<file path="config.mk">
export PLATFORM = asap7
export DESIGN_NAME = spi_host_fifo_flat
export DESIGN_NICKNAME = d
export VERILOG_FILES = /design/src/rtl/spi_host_fifo_if.sv /design/src/rtl/spi_host_fifo.sv /design/src/flat_wrapper.sv
export SDC_FILE = /design/constraint.sdc
export NUM_CORES = 1
export LEC_CHECK = 0
export ABC_AREA = 1
export ABC_CLOCK_PERIOD_IN_PS = 620
export BUFFER_PORTS_ARGS = -buffer_cell BUFx3_ASAP7_75t_R
export CORE_MARGIN = 1.2
export CORE_UTILIZATION = 50
export CORNER = WC
export DETAILED_ROUTE_END_ITERATION = 16
export PLACE_DENSITY = 0.71
export SLEW_MARGIN = 20
export SYNTH_ARGS = -nofsm -noshare
export SYNTH_HDL_FRONTEND = slang
export SYNTH_SLANG_ARGS = --single-unit
</file>
<file path="constraint.sdc">
# times in ps, capacitances in fF
create_clock -name clk -period 620 [get_ports clk]
set_clock_uncertainty 10 [all_clocks]
set_input_delay 31 -clock clk [delete_from_list [all_inputs] [get_ports clk]]
set_output_delay 31 -clock clk [all_outputs]
set_load 0.5 [all_outputs]
</file>
<file path="src/rtl/spi_host_fifo_if.sv">
// Host register-bus and spi_master handshake bundle for spi_host_fifo.
// slave = feeder side, master = host/spi_master side.
interface spi_host_fifo_if #(
  parameter int NUM_TARGETS = 1
);
  logic                   host_cs_en;
  logic [NUM_TARGETS-1:0] host_target;
  logic [7:0]             host_wdata;
  logic                   host_wr;
  logic                   host_rd;
  logic [7:0]             host_rdata;
  logic                   status_clr;
  logic                   tx_full;
  logic                   tx_empty;
  logic                   rx_empty;
  logic                   tx_ovf;
  logic                   rx_ovr;
  logic                   busy;
  logic [NUM_TARGETS-1:0] target_id;
  logic                   target_en;
  logic [7:0]             tx_byte;
  logic                   tx_en;
  logic                   tx_ready;
  logic [7:0]             rx_byte;
  logic                   rx_en;

  modport slave (
    input  host_cs_en, host_target, host_wdata,
    input  host_wr, host_rd, status_clr,
    input  tx_ready, rx_byte, rx_en,
    output host_rdata, tx_full, tx_empty,
    output rx_empty, tx_ovf, rx_ovr, busy,
    output target_id, target_en, tx_byte, tx_en
  );

  modport master (
    output host_cs_en, host_target, host_wdata,
    output host_wr, host_rd, status_clr,
    output tx_ready, rx_byte, rx_en,
    input  host_rdata, tx_full, tx_empty,
    input  rx_empty, tx_ovf, rx_ovr, busy,
    input  target_id, target_en, tx_byte, tx_en
  );
endinterface

</file>
<file path="src/rtl/spi_host_fifo.sv">
// Host-side TX/RX byte FIFOs and chip-select sequencing
// feeding spi_master over its tx_en/tx_ready/rx_en handshake.
module spi_host_fifo #(
  parameter int NUM_TARGETS = 1,
  parameter int TX_DEPTH    = 4,
  parameter int RX_DEPTH    = 4
) (
  input  logic          clk,
  input  logic          reset,
  spi_host_fifo_if.slave bus
);
  localparam int TAW = $clog2(TX_DEPTH);
  localparam int RAW = $clog2(RX_DEPTH);

  typedef enum logic [1:0] {
    IDLE   = 2'd0,
    ACTIVE = 2'd1,
    DRAIN  = 2'd2
  } state_t;

  state_t state, state_nx;

  logic [7:0]             tx_mem [TX_DEPTH];
  logic [TAW:0]           tx_wp, tx_rp;
  logic [7:0]             rx_mem [RX_DEPTH];
  logic [RAW:0]           rx_wp, rx_rp;
  logic [1:0]             inflight;
  logic                   tx_en_q;
  logic [7:0]             tx_byte_q;
  logic [NUM_TARGETS-1:0] tid_q;
  logic                   tx_ovf_q, rx_ovr_q;

  logic tx_full, tx_empty, rx_full, rx_empty;
  logic issue, tx_push, tx_drop;
  logic rx_pop, rx_push, rx_drop;

  assign tx_empty = (tx_wp == tx_rp);
  assign tx_full  = (tx_wp[TAW] != tx_rp[TAW]) &&
                    (tx_wp[TAW-1:0] == tx_rp[TAW-1:0]);
  assign rx_empty = (rx_wp == rx_rp);
  assign rx_full  = (rx_wp[RAW] != rx_rp[RAW]) &&
                    (rx_wp[RAW-1:0] == rx_rp[RAW-1:0]);

  // tx_en_q enforces the idle cycle spi_master needs to drop tx_ready
  assign issue   = (state != IDLE) && !tx_empty &&
                   bus.tx_ready && !tx_en_q;
  assign tx_push = bus.host_wr && (!tx_full || issue);
  assign tx_drop = bus.host_wr && tx_full && !issue;
  assign rx_pop  = bus.host_rd && !rx_empty;
  assign rx_push = bus.rx_en && (!rx_full || rx_pop);
  assign rx_drop = bus.rx_en && rx_full && !rx_pop;

  always_comb begin
    state_nx = state;
    unique case (state)
      IDLE:    if (bus.host_cs_en) state_nx = ACTIVE;
      ACTIVE:  if (!bus.host_cs_en) state_nx = DRAIN;
      DRAIN: begin
        if (bus.host_cs_en)
          state_nx = ACTIVE;
        else if (tx_empty && inflight == 2'd0 && bus.tx_ready)
          state_nx = IDLE;
      end
      default: state_nx = IDLE;
    endcase
  end

  always_ff @(posedge clk or posedge reset) begin
    if (reset) begin
      state <= IDLE;
      tid_q <= '0;
    end else begin
      state <= state_nx;
      if (state == IDLE && bus.host_cs_en)
        tid_q <= bus.host_target;
    end
  end

  always_ff @(posedge clk or posedge reset) begin
    if (reset) begin
      tx_wp <= '0;
      tx_rp <= '0;
      for (int i = 0; i < TX_DEPTH; i++)
        tx_mem[i] <= '0;
    end else begin
      if (tx_push) begin
        tx_mem[tx_wp[TAW-1:0]] <= bus.host_wdata;
        tx_wp <= tx_wp + (TAW+1)'(1);
      end
      if (issue)
        tx_rp <= tx_rp + (TAW+1)'(1);
    end
  end

  always_ff @(posedge clk or posedge reset) begin
    if (reset) begin
      tx_en_q   <= 1'b0;
      tx_byte_q <= '0;
    end else begin
      tx_en_q <= issue;
      if (issue)
        tx_byte_q <= tx_mem[tx_rp[TAW-1:0]];
    end
  end

  // counted at issue so a byte on the wire is never seen as idle
  always_ff @(posedge clk or posedge reset) begin
    if (reset) begin
      inflight <= '0;
    end else begin
      unique case ({issue, bus.rx_en})
        2'b10:   if (inflight != 2'd3) inflight <= inflight + 2'd1;
        2'b01:   if (inflight != 2'd0) inflight <= inflight - 2'd1;
        default: inflight <= inflight;
      endcase
    end
  end

  always_ff @(posedge clk or posedge reset) begin
    if (reset) begin
      rx_wp <= '0;
      rx_rp <= '0;
      for (int i = 0; i < RX_DEPTH; i++)
        rx_mem[i] <= '0;
    end else begin
      if (rx_push) begin
        rx_mem[rx_wp[RAW-1:0]] <= bus.rx_byte;
        rx_wp <= rx_wp + (RAW+1)'(1);
      end
      if (rx_pop)
        rx_rp <= rx_rp + (RAW+1)'(1);
    end
  end

  always_ff @(posedge clk or posedge reset) begin
    if (reset) begin
      tx_ovf_q <= 1'b0;
      rx_ovr_q <= 1'b0;
    end else if (bus.status_clr) begin
      tx_ovf_q <= 1'b0;
      rx_ovr_q <= 1'b0;
    end else begin
      if (tx_drop) tx_ovf_q <= 1'b1;
      if (rx_drop) rx_ovr_q <= 1'b1;
    end
  end

  assign bus.host_rdata = rx_mem[rx_rp[RAW-1:0]];
  assign bus.tx_full    = tx_full;
  assign bus.tx_empty   = tx_empty;
  assign bus.rx_empty   = rx_empty;
  assign bus.tx_ovf     = tx_ovf_q;
  assign bus.rx_ovr     = rx_ovr_q;
  assign bus.busy       = (state != IDLE);
  assign bus.target_en  = (state != IDLE);
  assign bus.target_id  = tid_q;
  assign bus.tx_byte    = tx_byte_q;
  assign bus.tx_en      = tx_en_q;
endmodule

</file>
<file path="src/flat_wrapper.sv">
// flat-port wrapper written by rule: the top's interface ports become plain ports
module spi_host_fifo_flat 
#(
  parameter int NUM_TARGETS = 1,
  parameter int TX_DEPTH    = 4,
  parameter int RX_DEPTH    = 4
)
  (clk, reset, bus_host_cs_en, bus_host_target, bus_host_wdata, bus_host_wr, bus_host_rd, bus_status_clr, bus_tx_ready, bus_rx_byte, bus_rx_en, bus_host_rdata, bus_tx_full, bus_tx_empty, bus_rx_empty, bus_tx_ovf, bus_rx_ovr, bus_busy, bus_target_id, bus_target_en, bus_tx_byte, bus_tx_en);
  spi_host_fifo_if #(.NUM_TARGETS(NUM_TARGETS)) bus_i ();
  input  logic clk;
  input  logic reset;
  input wire logic [$bits(bus_i.host_cs_en)-1:0] bus_host_cs_en;
  input wire logic [$bits(bus_i.host_target)-1:0] bus_host_target;
  input wire logic [$bits(bus_i.host_wdata)-1:0] bus_host_wdata;
  input wire logic [$bits(bus_i.host_wr)-1:0] bus_host_wr;
  input wire logic [$bits(bus_i.host_rd)-1:0] bus_host_rd;
  input wire logic [$bits(bus_i.status_clr)-1:0] bus_status_clr;
  input wire logic [$bits(bus_i.tx_ready)-1:0] bus_tx_ready;
  input wire logic [$bits(bus_i.rx_byte)-1:0] bus_rx_byte;
  input wire logic [$bits(bus_i.rx_en)-1:0] bus_rx_en;
  output wire logic [$bits(bus_i.host_rdata)-1:0] bus_host_rdata;
  output wire logic [$bits(bus_i.tx_full)-1:0] bus_tx_full;
  output wire logic [$bits(bus_i.tx_empty)-1:0] bus_tx_empty;
  output wire logic [$bits(bus_i.rx_empty)-1:0] bus_rx_empty;
  output wire logic [$bits(bus_i.tx_ovf)-1:0] bus_tx_ovf;
  output wire logic [$bits(bus_i.rx_ovr)-1:0] bus_rx_ovr;
  output wire logic [$bits(bus_i.busy)-1:0] bus_busy;
  output wire logic [$bits(bus_i.target_id)-1:0] bus_target_id;
  output wire logic [$bits(bus_i.target_en)-1:0] bus_target_en;
  output wire logic [$bits(bus_i.tx_byte)-1:0] bus_tx_byte;
  output wire logic [$bits(bus_i.tx_en)-1:0] bus_tx_en;
  assign bus_i.host_cs_en = bus_host_cs_en;
  assign bus_i.host_target = bus_host_target;
  assign bus_i.host_wdata = bus_host_wdata;
  assign bus_i.host_wr = bus_host_wr;
  assign bus_i.host_rd = bus_host_rd;
  assign bus_i.status_clr = bus_status_clr;
  assign bus_i.tx_ready = bus_tx_ready;
  assign bus_i.rx_byte = bus_rx_byte;
  assign bus_i.rx_en = bus_rx_en;
  assign bus_host_rdata = bus_i.host_rdata;
  assign bus_tx_full = bus_i.tx_full;
  assign bus_tx_empty = bus_i.tx_empty;
  assign bus_rx_empty = bus_i.rx_empty;
  assign bus_tx_ovf = bus_i.tx_ovf;
  assign bus_rx_ovr = bus_i.rx_ovr;
  assign bus_busy = bus_i.busy;
  assign bus_target_id = bus_i.target_id;
  assign bus_target_en = bus_i.target_en;
  assign bus_tx_byte = bus_i.tx_byte;
  assign bus_tx_en = bus_i.tx_en;
  spi_host_fifo #(.NUM_TARGETS(NUM_TARGETS), .TX_DEPTH(TX_DEPTH), .RX_DEPTH(RX_DEPTH)) u_core (.clk(clk), .reset(reset), .bus(bus_i));
endmodule
</file>
[After elaboration in Yosys (flattened, before gate mapping)]
Index checks and enable logic that the tools add are counted.
Operators by class
  add/sub/neg operators: 6
  order comparisons: 6
  eq/ne operators: 16
  multiplexer cells: 24
  bitwise gates (word level): 4
  reduce and logical (&&, ||, !) cells: 35
Operators with widths (number)
  bitwise mux 32 bit: 2
  two-way mux 8 bit: 6
  binary-select mux 8 bit (select 2 bit): 2
  demux 8 bit (select 2 bit): 2
  logical AND 1 bit: 17
  adder 3 x 1 -> 3 bit, second input constant: 4
  greater-or-equal comparator 3 bit, second input constant: 4
  two-way mux 2 bit: 6
  inverter 2 -> 3 bit: 4
  nonzero test 2 bit: 5
  zero test 1 bit: 7
  == test 3 bit: 2
  less-than comparator 3 x 1 -> 1 bit, second input constant: 2
  inequality test 2 bit, second input constant: 3
  case mux 2 bit (3 select lines): 1
  AND reduction 3 bit: 2
  == test 2 x 1 -> 1 bit, second input constant: 2
  == test 2 bit: 2
  == test 2 bit, second input constant: 2
  zero test 2 bit: 2
  two-way mux 1 bit: 4
  inequality test 2 x 1 -> 1 bit, second input constant: 2
  case mux 2 bit (2 select lines): 1
  inequality test 3 x 2 -> 1 bit, second input constant: 1
  other kinds (4): 6
Word-level totals
  register bits after elaboration: 92
  bits of input ports: 25
  output and inout port bits: 25
  logic and storage cells: 110

[Logic depth before layout (Yosys ltp)]
Gate-level depths: netlist of the first run.
  word-level depth: 9
  depth in mapped cells: 9
  depth with buffers taken out: 7

[Worst setup path before layout of the first run]
Ideal clock, no wire load.
  kind: flip-flop to flip-flop
  start: register u_core.rx_wp[1]
  end: register u_core.rx_mem[24] (netlist name)
  setup time: 38.4 ps
  arrival: 389.1 ps
  required time: 571.6 ps
  slack: 182.4 ps
  stages on the path, launching flop included: 9
  buffers on the path: 2
  clock period less this slack: 437.6 ps
  cell sequence: DFFASRHQNx1 -> XOR2x2 -> NOR2x1 -> AOI21x1 -> AND3x1 -> BUFx3 -> BUFx6f -> NAND2x1 -> OAI21x1
On the way
  cells in the longest elaborated chain, start to end: 6
  elaborated cells between the ends (all ways): 15
  those cells by class: order compare (2); eq/ne (2); mux (3); bitwise (1); reduce/logical (7)
Ends and longest elaborated chain
  start: declaration: RTL line spi_host_fifo.sv:26  | logic [RAW:0] rx_wp, rx_rp;
  start signal: assignment: RTL line spi_host_fifo.sv:128  | rx_wp <= rx_wp + (RAW+1)'(1);
  inverter 2 -> 3 bit (not written as such): RTL line spi_host_fifo.sv:127  | rx_mem[rx_wp[RAW-1:0]] <= bus.rx_byte;
  greater-or-equal comparator 3 bit (not written as such) or less-than comparator 3 x 1 -> 1 bit (tied branches): RTL line spi_host_fifo.sv:127
  logical AND 1 bit (not written as such): RTL line spi_host_fifo.sv:127
  two-way mux 8 bit (not written as such): RTL line spi_host_fifo.sv:127
  demux 8 bit (select 2 bit): RTL line spi_host_fifo.sv:127
  bitwise mux 32 bit: RTL line spi_host_fifo.sv:127
  end signal: indexed assignment: RTL line spi_host_fifo.sv:127
  end: declaration: RTL line spi_host_fifo.sv:25  | logic [7:0] rx_mem [RX_DEPTH];
Parallel ways exist; a longest one is shown, timed or not.
A chain may end at the register's enable or synchronous reset.

[Final worst setup path of the first run]
  start: register u_core.rx_rp[0]
  end: output port bus_host_rdata[0]
On the way
  cells in the longest elaborated chain, start to end: 4
Ends and longest elaborated chain
  start: declaration: RTL line spi_host_fifo.sv:26
  start signal: assignment: RTL line spi_host_fifo.sv:131  | rx_rp <= rx_rp + (RAW+1)'(1);
  inverter 2 -> 3 bit (not written as such): RTL line spi_host_fifo.sv:148  | assign bus.host_rdata = rx_mem[rx_rp[RAW-1:0]];
  binary-select mux 8 bit (select 2 bit): RTL line spi_host_fifo.sv:148
  two-way mux 8 bit (not written as such) (2 in series): RTL line spi_host_fifo.sv:148
  end: declaration: RTL line flat_wrapper.sv:21  | output wire logic [$bits(bus_i.host_rdata)-1:0] bus_host_rdata;
Every way passes these cells. The select of a mux whose other input is x is not followed.

==> results of run 1 <==
[area by class of cell]
type	count	area, um^2	share of cell area (%)
clock buffer	12	1.50	1.70
clock inverter	4	0.350	0.396
inverter	54	2.42	2.74
multi-input combinational	309	33.8	38.2
sequential	92	34.9	39.4
tap	88	2.57	2.90
tie	92	4.02	4.55
timing repair buffer	112	8.89	10.1
[where the power goes]
part,internal (mW),total (mW),switching (mW)
clock,0.0379,0.0850,0.0470
combinational,0.196,0.412,0.216
sequential,0.232,0.277,0.0451
[registers in the layout (all words and copies together), names as in the netlist]
| name | flops |
|---|---|
| u_core.rx_mem | 32 |
| u_core.tx_mem | 32 |
| u_core.bus.tx_byte | 8 |
| u_core.rx_rp | 3 |
| u_core.rx_wp | 3 |
| u_core.tx_rp | 3 |
| u_core.tx_wp | 3 |
| u_core.inflight | 2 |
| u_core.state | 2 |
| u_core.bus.rx_ovr | 1 |
| u_core.bus.target_id | 1 |
| u_core.bus.tx_en | 1 |
| u_core.bus.tx_ovf | 1 |
[kinds of logic after synthesis]
group | Yosys count | synth area share (%)
AND/OR/NAND/NOR | 124 | 18.1
other | 1 | 0.0593
buffers and inverters | 77 | 6.84
flip-flops | 92 | 47.3
AO/OA/AOI/OAI | 164 | 23.2
XOR/XNOR | 21 | 4.59
[tightest hold or removal path, delay by kind of cell]
family / cells / cell delay [ps]
buffers and inverters: 3 / 70
AND/OR/NAND/NOR: 1 / 27
AO/OA/AOI/OAI: 1 / 13
[synthesized netlist by cell type]
master / instances
XNOR2x2_ASAP7_75t_R: 8
BUFx6f_ASAP7_75t_R: 7
INVx1_ASAP7_75t_R: 53
NOR3x2_ASAP7_75t_R: 1
BUFx12f_ASAP7_75t_R: 2
NAND3x1_ASAP7_75t_R: 21
NAND3x2_ASAP7_75t_R: 1
NOR2x1_ASAP7_75t_R: 20
AO21x2_ASAP7_75t_R: 13
AOI21x1_ASAP7_75t_R: 5
XOR2x1_ASAP7_75t_R: 1
AND2x2_ASAP7_75t_R: 3
TIEHIx1_ASAP7_75t_R: 1
NOR3x1_ASAP7_75t_R: 1
OA21x2_ASAP7_75t_R: 21
NAND2x1_ASAP7_75t_R: 54
AO21x1_ASAP7_75t_R: 53
AND3x1_ASAP7_75t_R: 6
BUFx3_ASAP7_75t_R: 4
INVx2_ASAP7_75t_R: 1
OAI21x1_ASAP7_75t_R: 72
AND2x4_ASAP7_75t_R: 1
NOR2x2_ASAP7_75t_R: 2
BUFx2_ASAP7_75t_R: 9
BUFx4f_ASAP7_75t_R: 1
NAND2x2_ASAP7_75t_R: 5
XOR2x2_ASAP7_75t_R: 12
DFFASRHQNx1_ASAP7_75t_R: 92
OR3x1_ASAP7_75t_R: 9
[how the worst max path moves through the flow]
stage | depth (start not counted) | startpoint | endpoint | slack [ps]
6_report | 6 | u_core.rx_rp[0] | bus_host_rdata[0] | 56
5_1_grt | 6 | u_core.rx_rp[0] | bus_host_rdata[0] | 27
4_1_cts | 6 | u_core.rx_rp[0] | bus_host_rdata[0] | 53
3_5_place_dp | 6 | u_core.rx_wp[1] | u_core.rx_mem[28] | 122
3_3_place_gp | 7 | u_core.tx_rp[1] | u_core.tx_mem[27] | 134
2_1_floorplan | 1 | reset | u_core.bus.rx_ovr | 150
[per-stage QoR]
stage / hold slack, ps / total power [mW] / std cells
after floorplan: 23.7 / 0.628 / 570
after global placement: 53.1 / 0.683 / 696
after CTS: 0.973 / 0.779 / 762
final: 8.24 / 0.774 / 763
after detailed placement: 54.4 / 0.690 / 696
after global routing: 3.11 / 0.808 / 763
[routing by layer]
layer | wire length [um] | part of all wire [%] | up-vias | GRT usage [%]
M7 | 0 | 0 | - | 0
M6 | 0 | 0 | 0 | 0
M5 | 45 | 3.4 | 0 | 2.79
M4 | 89 | 6.6 | 42 | 1.68
M3 | 697 | 52 | 216 | 16.9
M2 | 507 | 38 | 2748 | 18.7
M1 | - | - | 1852 | -
==> summary.md, run 1 <==
| Metric | Value |
|---|---|
| Proportion of synthesized chip area in sequential cells | `between 40% and 50%` |
| Worst Hold Depth | `5` |
| CTS Buffer Depth | `2` |
| Crit path top cell by count | `AO21x1_ASAP7_75t_R` |
| Leakage power summed over all cells | `approximately 760 nW` |
| Total core area | `around 140 um^2` |
| Post-synthesis cell type with the largest combined area | `DFFASRHQNx1_ASAP7_75t_R` |
| Placer Congestion | `~0.52` |
| Starting density of the core | `about half` |
| Capture instance of the worst register-to-register path | `u_core.rx_mem[26]` |
| Worst relative slew slack | `30.7%` |
| Antenna diode count | `0` |
| Yosys warning total | `1` |
| Number of max-cap violations | `0` |
| Critical-path cell list | `BUFx2 > INVx1 > AO21x1 > AO21x1 > NAND2x1 > BUFx3` |
| CTS-repair resized insts | `0` |
| Average detailed-routed wire length per instance | `1.75 um` |
| Hold Path Origin | `bus_host_cs_en` |
| Total of hold buffers inserted after clock tree synthesis | `50` |
| Post-detailed-route count of antenna-violating nets | `0` |
| Fin crit share | `between 90 and 100%` |
| CTS HTree Levels | `3` |
| Smallest setup slack after layout | `56.1 ps` |
| Growth of design area from synthesis to finish | `19.9%` |
| Distinct cell type count of the synthesized netlist | `29` |
| Clock sinks | `between 90 and 100` |
| Peak per-stage delay on the critical path | `~100 ps` |
| Die X | `between 10 and 15 um` |
| Clk pin slew, worst setup/hold paths | `39 ps` |
| Share of layout cells above drive strength 1 | `just under 30%` |
| Number of vias in the routed layout | `about 4900` |
| Number of global-route vias before repair | `about 4600` |
| Final Hold Viols | `0` |
| DP Worst Slack | `~120 ps` |
| Pwr dens | `between 8000 and 9000 nW/um^2` |
| Final #Nets | `695` |
| Critical R2R Launch | `u_core.rx_wp[1]` |
| RSZ-0062 raised after global routing | `no` |
| Post-Route Setup TNS | `0 ps` |
| Via density per instance | `6.37` |
| Transition time of the tightest slew-check pin | `222 ps` |
| Peak VDD IR | `between 0.002 and 0.003 V` |
| Worst min-delay path category | `input port to flop` |
| Period minus WS final | `~560 ps` |
| Count of buffering cells on the critical path with inverters included | `3` |
| Layout fillers | `738` |
| Drt pass-1 iters | `4` |
| First-pass GRT wire length | `~2300 um` |
| Overall global routing resource usage | `under 10%` |
| Final core utilization | `61.5%` |
| Area of the mapped netlist | `73.8 um^2` |
| Worst Path Arrival | `between 500 and 600 ps` |
| CTS Root Buffer Type | `BUFx4_ASAP7_75t_R` |
| Depth of the worst register-to-register path | `6` |
| Hpwl dp | `a little under 1000 um` |
| Total setup buffers inserted after CTS | `0` |
| Total of buffers placed on input and output ports | `between 40 and 50` |
| Final slew viol count | `0` |
| TritonCTS buffer count | `9` |
| DRT iter0 DRCs | `79` |
| Data required, critical path | `around 580 ps` |
| Critical-path top delay cell | `DFFASRHQNx1_ASAP7_75t_R` |
| Top Family by Delay on Critical Path | `buffers and inverters` |
| Clock tree from TritonCTS | `built` |
| Largest net degree at the start of global routing | `62` |
| Count of state elements after synthesis | `around 90` |
| Maximum clock frequency | `1770 MHz` |
| Total die area | `about 210 um^2` |
| Startpoint kind of the worst setup timing path | `flop` |
| Standard-cell row count | `44` |
| Number of remaining DRC errors | `0` |
| Area share of the largest cell type after synthesis | `a little under half` |
| Cell types occupying the most area after synthesis | `DFFASRHQNx1_ASAP7_75t_R (47%), OAI21x1_ASAP7_75t_R (11%), NAND2x1_ASAP7_75t_R (6.4%), AO21x1_ASAP7_75t_R (6.3%), NAND3x1_ASAP7_75t_R (4.6%)` |
| Commonest non-fill, non-tap cells in the layout | `DFFASRHQNx1_ASAP7_75t_R (92), TIEHIx1_ASAP7_75t_R (92), OAI21x1_ASAP7_75t_R (72), BUFx2_ASAP7_75t_R (62), NAND2x1_ASAP7_75t_R (54)` |
| Latest clock arrival within the worst-skew pair | `just under 100 ps` |
| Syn_area_per_cell | `around 0.15 um^2` |
| Routed Wire Length | `~1300 um` |
| I/O pin cnt | `50` |
| Grt total ovfl | `0` |
| Number of standard cells after synthesis | `~480` |
| Run status | `complete, no violations` |
| Die Ht | `between 10 and 15 um` |
| Maximum net fanout on the critical path | `18` |
| Total placed instance area | `82.9 um^2` |
| Setup violation total in the final timing report | `0` |
| Worst setup path class | `flop to primary output` |
| Crit end category | `primary output` |
| Final non-filler cell area | `roughly 88 um^2` |
| Worst setup slack for register-to-register paths | `between 100 and 150 ps` |
| Worst hold endpoint | `u_core.state[1]` |
Power figures use the tool's default switching activity.
==> inputs of run 2 (changes only) <==
ABC_CLOCK_PERIOD_IN_PS = 730   (was 620)
CORE_ASPECT_RATIO = 1.4   (was default)
TNS_END_PERCENT = 30   (was default)
clock period = 730 ps   (was 620 ps; I/O delays follow)
==> summary.md, run 2 (synthesis results as in run 1) <==
| Metric | Value |
|---|---|
| Run status | `finished, violations left` |
| Failing checks | `negative hold slack` |
| Setup violation total in the final timing report | `0 (unchanged)` |
| Number of vias in the routed layout | `4846 (-0.25%)` |
| Layout fillers | `762 (+3.3%)` |
| CTS-repair resized insts | `0 (unchanged)` |
| Period minus WS final | `573 ps` |
| Standard-cell row count | `52 (+18%)` |
| Total placed instance area | `83.6 um^2 (+0.92%)` |
| Routed Wire Length | `1390 um (+3.8%)` |
| Fin crit share | `between 70% and 80%` |
| Area occupied by multi-input gates | `33.8 um^2 (unchanged)` |
| Clock sinks | `92 (unchanged)` |
| Transition time of the tightest slew-check pin | `225 ps (+3.20 ps)` |
| Number of max-cap violations | `0 (unchanged)` |
| Total die area | `212 um^2 (+0.40%)` |
| Total setup buffers inserted after CTS | `0 (unchanged)` |
| Post-Route Setup TNS | `0 ps (unchanged)` |
| DRT iter0 DRCs | `102 (+29%)` |
| First-pass GRT wire length | `2320 um (+2.8%)` |
| Total of buffers placed on input and output ports | `49 (unchanged)` |
| Placer Congestion | `0.529 (+1.1%)` |
| Hold_ws | `-3.96 ps (-12.2 ps)` |
| Post-detailed-route count of antenna-violating nets | `0 (unchanged)` |
| Die Ht | `16.8 um (+15%)` |
| Placed instance count | `713 (+2.4%)` |
| Final Hold Viols | `2 (+2)` |
| Worst relative slew slack | `29.7% (-1.0 points)` |
| Largest net degree at the start of global routing | `61 (-1.6%)` |
| Worst Path Arrival | `527 ps (+4 ps)` |
| Clock tree from TritonCTS | `built` |
| Pwr dens | `7490 nW/um^2 (-14%)` |
| Maximum clock frequency | `roughly 1700 MHz` |
| M4 wirelength from detailed routing | `98 um (+10%)` |
| Crit end category | `primary output` |
| Clk pin slew, worst setup/hold paths | `39 ps (about the same)` |
| Fin cells | `777 (+1.8%)` |
| Number of global-route vias before repair | `4809 (+3.9%)` |
| Drt pass-1 iters | `4 (unchanged)` |
| Peak VDD IR | `0.00271 V (-0.15%)` |
| Average detailed-routed wire length per instance | `1.79 um (+1.9%)` |
| Share of layout cells above drive strength 1 | `29.0% (-0.21 points)` |
| Latest clock arrival within the worst-skew pair | `95 ps (about the same)` |
| Commonest non-fill, non-tap cells in the layout | `DFFASRHQNx1_ASAP7_75t_R (92), TIEHIx1_ASAP7_75t_R (92), OAI21x1_ASAP7_75t_R (72), BUFx2_ASAP7_75t_R (55), NAND2x1_ASAP7_75t_R (54)` |
| M3 WL | `782 um (+12%)` |
| I/O pin cnt | `50 (unchanged)` |
| Overall global routing resource usage | `8.25% (+0.032 points)` |
| Final #Nets | `693 (-0.29%)` |
| Smallest setup slack after layout | `157 ps (+101 ps)` |
| M2 routed wirelength after detailed routing | `465 um (-8.3%)` |
| Antenna diode count | `0 (unchanged)` |
| CTS Root Buffer Type | `BUFx4_ASAP7_75t_R` |
| Data required, critical path | `684 ps (+105 ps)` |
| CTS Buffer Depth | `2 (unchanged)` |
| Maximum net fanout on the critical path | `18 (unchanged)` |
| Hpwl dp | `1010 um (+4.7%)` |
| CTS HTree Levels | `3 (unchanged)` |
| Worst setup path class | `flop to primary output` |
| Startpoint kind of the worst setup timing path | `flop` |
| Starting density of the core | `51.5% (+0.15 points)` |
| Leakage power summed over all cells | `776 nW (+2.2%)` |
| Worst min-delay path category | `input port to asynchronous set/reset pin` |
| Via density per instance | `6.24 (-2.0%)` |
| Number of remaining DRC errors | `0 (unchanged)` |
| Total core area | `143 um^2 (-0.28%)` |
| Final slew viol count | `0 (unchanged)` |
| Storage cell area | `34.9 um^2 (unchanged)` |
| RSZ-0062 raised after global routing | `no` |
| Overall power of the completed layout | `0.668 mW (-14%)` |
| Growth of design area from synthesis to finish | `21.0%` |
| DP Worst Slack | `182 ps (+60.8 ps)` |
| Final non-filler cell area | `89.3 um^2 (+0.96%)` |
| Grt total ovfl | `0 (unchanged)` |
| TritonCTS buffer count | `9 (unchanged)` |
| Final core utilization | `62.3% (+0.77 points)` |
| Die X | `12.7 um (-13%)` |
[run 2: cell type report]
cell class	count	share of cell area, %
Timing Repair Buffer	110	10.0
Inverter	54	2.71
Sequential cell	92	39.1
Tap cell	104	3.40
Clock buffer	15	2.34
Tie cell	92	4.51
Clock inverter	1	0.0817
Multi-Input combinational cell	309	37.9
[run 2: worst paths after layout]
| path | end | start | slack [ps] | depth (start not counted) |
|---|---|---|---|---|
| worst min-delay path | u_core.bus.target_id | reset | -4 | 3 |
| worst max register to register | u_core.tx_wp[2] | u_core.tx_wp[0] | 179 | 5 |
| worst max-delay path | bus_host_rdata[5] | u_core.rx_rp[0] | 157 | 6 |
| max in group asynchronous | u_core.rx_mem[27] | reset | 526 | 4 |
| worst min register to register | u_core.rx_mem[19] | u_core.rx_mem[19] | 70 | 1 |
| min in group clk | u_core.state[0] | bus_host_cs_en | 7 | 4 |
[run 2: power breakdown]
part	total, mW	internal [mW]	switching (mW)
Clock	0.0807	0.0429	0.0378
Combinational	0.351	0.168	0.182
Sequential	0.237	0.197	0.0400
Total	0.668	0.407	0.260
[run 2: metal layers]
layer | GRT usage [%] | part of all wire [%]
M2 | 16.6 | 33
M3 | 19.0 | 56
M4 | 1.68 | 7.1
M5 | 2.57 | 3.2
M6 | 0 | 0
M7 | 0 | 0
[run 2: timing repair]
| item | CTS | global route |
|---|---|---|
| setup endpoints to repair | 0 | 0 |
| hold endpoints to repair | 132 | 0 |
| hold buffers | 48 | 0 |
[run 2: critical path, stage by stage (launching register included)]
cell and delay [ps]:
DFFASRHQNx1_ASAP7_75t_R 102, BUFx2_ASAP7_75t_R 78, INVx1_ASAP7_75t_R 107, AO21x1_ASAP7_75t_R 59, AO21x1_ASAP7_75t_R 36, NAND2x1_ASAP7_75t_R 19, BUFx3_ASAP7_75t_R 27
==> inputs of run 3 (changes only) <==
ABC_AREA = 0   (was 1)
ABC_CLOCK_PERIOD_IN_PS = 560   (was 730)
PLACE_DENSITY = 0.7   (was 0.71)
clock period = 560 ps   (was 730 ps; I/O delays follow)
==> summary.md, run 3 <==
| Metric | Value |
|---|---|
| Die X | `13.0 um (+2.4%)` |
| Overall global routing resource usage | `8.55% (+0.30 points)` |
| Die Ht | `17.2 um (+2.6%)` |
| Area share of and/or/nand/nor cells after synthesis | `11.8% (-6.3 points)` |
| Pwr dens | `9750 nW/um^2 (+30%)` |
| Top flip-flop cell by instance count after synthesis | `DFFASRHQNx1_ASAP7_75t_R` |
| Starting density of the core | `51.0% (-0.49 points)` |
| Transition time of the tightest slew-check pin | `233 ps (+8.64 ps)` |
| Maximum clock frequency | `roughly 1900 MHz` |
| Total internal power | `0.579 mW (+42%)` |
| Post-detailed-route count of antenna-violating nets | `0 (unchanged)` |
| DP Worst Slack | `59.7 ps (-123 ps)` |
| Layout fillers | `806 (+5.8%)` |
| CTS Root Buffer Type | `BUFx4_ASAP7_75t_R` |
| TritonCTS buffer count | `9 (unchanged)` |
| CTS HTree Levels | `3 (unchanged)` |
| Maximum net fanout on the critical path | `26 (+8)` |
| Cell types occupying the most area after synthesis | `DFFASRHQNx1_ASAP7_75t_R (45%), OA21x2_ASAP7_75t_R (9.9%), AO211x2_ASAP7_75t_R (9.5%), INVx1_ASAP7_75t_R (5.1%), AO21x1_ASAP7_75t_R (4.9%)` |
| Number of max-cap violations | `0 (unchanged)` |
| Part of the total power dissipated in sequential elements | `35.0% (-0.5 points)` |
| Average detailed-routed wire length per instance | `1.89 um (+5.4%)` |
| Final slew viol count | `0 (unchanged)` |
| Fraction of registers with async set or reset after synthesis | `100% (unchanged)` |
| Grt total ovfl | `0 (unchanged)` |
| Final Hold Viols | `0 (-2)` |
| Syn_area_per_cell | `0.148 um^2 (-3.7%)` |
| Leading post-synthesis cells by instance count | `DFFASRHQNx1_ASAP7_75t_R (92), INVx1_ASAP7_75t_R (91), OA21x2_ASAP7_75t_R (76), AO21x1_ASAP7_75t_R (44), AO211x2_ASAP7_75t_R (32)` |
| I/O pin cnt | `50 (unchanged)` |
| Number of remaining DRC errors | `0 (unchanged)` |
| Largest net degree at the start of global routing | `62 (+1.6%)` |
| Most frequent cell after synthesis | `DFFASRHQNx1_ASAP7_75t_R` |
| Final #Nets | `730 (+5.3%)` |
| Main combinational cell family by area after synthesis | `compound AO/OA/AOI/OAI gates` |
| Fin crit share | `around 92%` |
| Area occupied by multi-input gates | `35.7 um^2 (+5.5%)` |
| Net switching share of the total power | `35.9% (-3.0 points)` |
| Post-synthesis cell type with the largest combined area | `DFFASRHQNx1_ASAP7_75t_R` |
| Commonest non-fill, non-tap cells in the layout | `DFFASRHQNx1_ASAP7_75t_R (92), TIEHIx1_ASAP7_75t_R (92), INVx1_ASAP7_75t_R (90), OA21x2_ASAP7_75t_R (76), BUFx2_ASAP7_75t_R (60)` |
| Critical path startpoint | `u_core.state[1]` |
| Total die area | `223 um^2 (+5.1%)` |
| Synthesized-area fraction occupied by xor and xnor cells | `4.13% (-0.45 points)` |
| Latest clock arrival within the worst-skew pair | `98 ps (+3 ps)` |
| Antenna diode count | `0 (unchanged)` |
| Count of state elements after synthesis | `92 (unchanged)` |
| Hpwl dp | `1060 um (+5.5%)` |
| Placer Congestion | `0.521 (-1.5%)` |
| Hold Path Origin | `bus_host_rd` |
| Leakage power summed over all cells | `827 nW (+6.6%)` |
| Share of layout cells above drive strength 1 | `40.8% (+12 points)` |
| Drt pass-1 iters | `4 (unchanged)` |
| Growth of design area from synthesis to finish | `18.6%` |
| Total of buffers placed on input and output ports | `49 (unchanged)` |
| Proportion of power drawn by the clock network | `10.4% (-1.7 points)` |
| Distinct cell type count of the synthesized netlist | `34 (+17%)` |
| Number of standard cells after synthesis | `528 (+10%)` |
| Setup violation total in the final timing report | `0 (unchanged)` |
| Combinational fraction of design power | `54.6% (+2.1 points)` |
| Clk pin slew, worst setup/hold paths | `41 ps (+2 ps)` |
| Worst setup slack for register-to-register paths | `44 ps (-135 ps)` |
| Startpoint kind of the worst setup timing path | `flop` |
| Smallest setup slack after layout | `44.2 ps (-113 ps)` |
| Post-Route Setup TNS | `0 ps (unchanged)` |
| Proportion of synthesized chip area in sequential cells | `44.6% (-2.7 points)` |
| Worst relative slew slack | `27.0% (-2.7 points)` |
| Area of the mapped netlist | `78.3 um^2 (+6.1%)` |
| Critical R2R Launch | `u_core.state[1]` |
| Switching pwr | `0.325 mW (+25%)` |
| Worst min-delay path category | `input port to flop` |
| Yosys warning total | `1 (unchanged)` |
| Worst Path Arrival | `574 ps (+48 ps)` |
| Number of vias in the routed layout | `5455 (+13%)` |
| Area share of the largest cell type after synthesis | `44.6% (-2.7 points)` |
| Clock tree from TritonCTS | `built` |
| Area share of fa/ha/maj cells after synthesis | `0% (unchanged)` |
| RSZ-0062 raised after global routing | `no` |
| Storage cell area | `34.9 um^2 (unchanged)` |
| Via density per instance | `6.67 (+6.9%)` |
| First-pass GRT wire length | `2510 um (+8.3%)` |
| Total core area | `154 um^2 (+7.1%)` |
| CTS Buffer Depth | `2 (unchanged)` |
| Number of global-route vias before repair | `5144 (+7.0%)` |
| Worst setup path class | `flop to flop` |
| Run status | `complete, no violations` |
| Period minus WS final | `slightly above 500 ps` |
| Routed Wire Length | `1540 um (+11%)` |
| Data required, critical path | `619 ps (-65 ps)` |
| Fraction of the mapped netlist area in compound gates | `29.7% (+6.5 points)` |
| DRT iter0 DRCs | `76 (-25%)` |
| Standard-cell row count | `54 (+3.8%)` |
| Clock sinks | `92 (unchanged)` |
| Total setup buffers inserted after CTS | `0 (unchanged)` |
| Peak VDD IR | `0.00378 V (+40%)` |
| Crit end category | `flop` |
## run 3: changes by cell type after synthesis, sizes merged, moves of 7 or more
| cell | change |
|---|---|
| AO21 | -22 |
| AO211 | +32 |
| BUF | +16 |
| INV | +38 |
| NAND2 | -28 |
| NAND3 | -21 |
| NOR2 | -10 |
| OA21 | +55 |
| OA211 | +24 |
| OAI21 | -72 |
| OR3 | +8 |
| OR4 | +12 |
| XOR2 | -7 |
## run 3: what timing repair did
action                                 CTS  global route
setup endpoints to repair                0             1
resized for setup                        0             1
hold buffers                            51             0
endpoints found under the hold margin  134             0
## run 3: metrics by stage
stage | hold slack (ps) | instance area, um^2 | std cells | utilization, % | power [mW]
finish | 4.56 | 92.8 | 818 | 60.5 | 0.905
global placement | 39.7 | 87.2 | 751 | 56.8 | 0.801
floorplan | 8.17 | 82.3 | 619 | - | 0.747
CTS | 1.67 | 92.8 | 818 | 60.4 | 0.906
global route | 3.12 | 92.8 | 818 | 60.5 | 0.940
detailed placement | 40.4 | 87.2 | 751 | 56.8 | 0.808
## run 3: final timing paths
check,to,depth (start not counted)
hold reg to reg,u_core.tx_wp[2],1
hold / removal,u_core.rx_rp[0],4
max in group asynchronous,u_core.tx_wp[2],5
setup / recovery,u_core.tx_mem[13],6
setup reg to reg,u_core.tx_mem[13],6
min in group asynchronous,u_core.rx_mem[8],4
## run 3: worst max-delay path: stages (launching register included)
cell,delay (ps)
DFFASRHQNx1_ASAP7_75t_R,113
AND2x4_ASAP7_75t_R,44
INVx2_ASAP7_75t_R,25
NAND2x2_ASAP7_75t_R,93
BUFx3_ASAP7_75t_R,94
AO211x2_ASAP7_75t_R,61
OA21x2_ASAP7_75t_R,31
## run 3: cell families after synthesis
logic type | Yosys count
AOI/OAI and AO/OA | 186
xor gates and xnor gates | 20
and+or+nand+nor | 98
buffers and inverters | 131
other | 1
DFF | 92
## run 3: routing by layer
metal	global-route usage (%)	wire [um]	vias to the layer above
M1	-	-	2034
M2	18.6	536	3079
M3	18.9	843	307
M4	1.80	127	33
M5	2.04	30	2
M6	0	3	0
M7	0	0	-
## run 3: power by group through the flow
stage | combinational [mW] | sequential [mW] | clock (mW)
6_report | 0.494 | 0.317 | 0.0943
5_1_grt | 0.519 | 0.322 | 0.0995
4_1_cts | 0.494 | 0.317 | 0.0950
3_5_place_dp | 0.486 | 0.322 | 0
3_3_place_gp | 0.481 | 0.320 | 0
2_1_floorplan | 0.435 | 0.312 | 0
## run 3: cell type report
cell class	count	area share, %
multi-input combinational	304	38.4
inverter	92	4.40
sequential	92	37.6
tie	92	4.34
timing repair buffer	114	9.90
tap	108	3.39
clock buffer	12	1.59
clock inverter	4	0.393
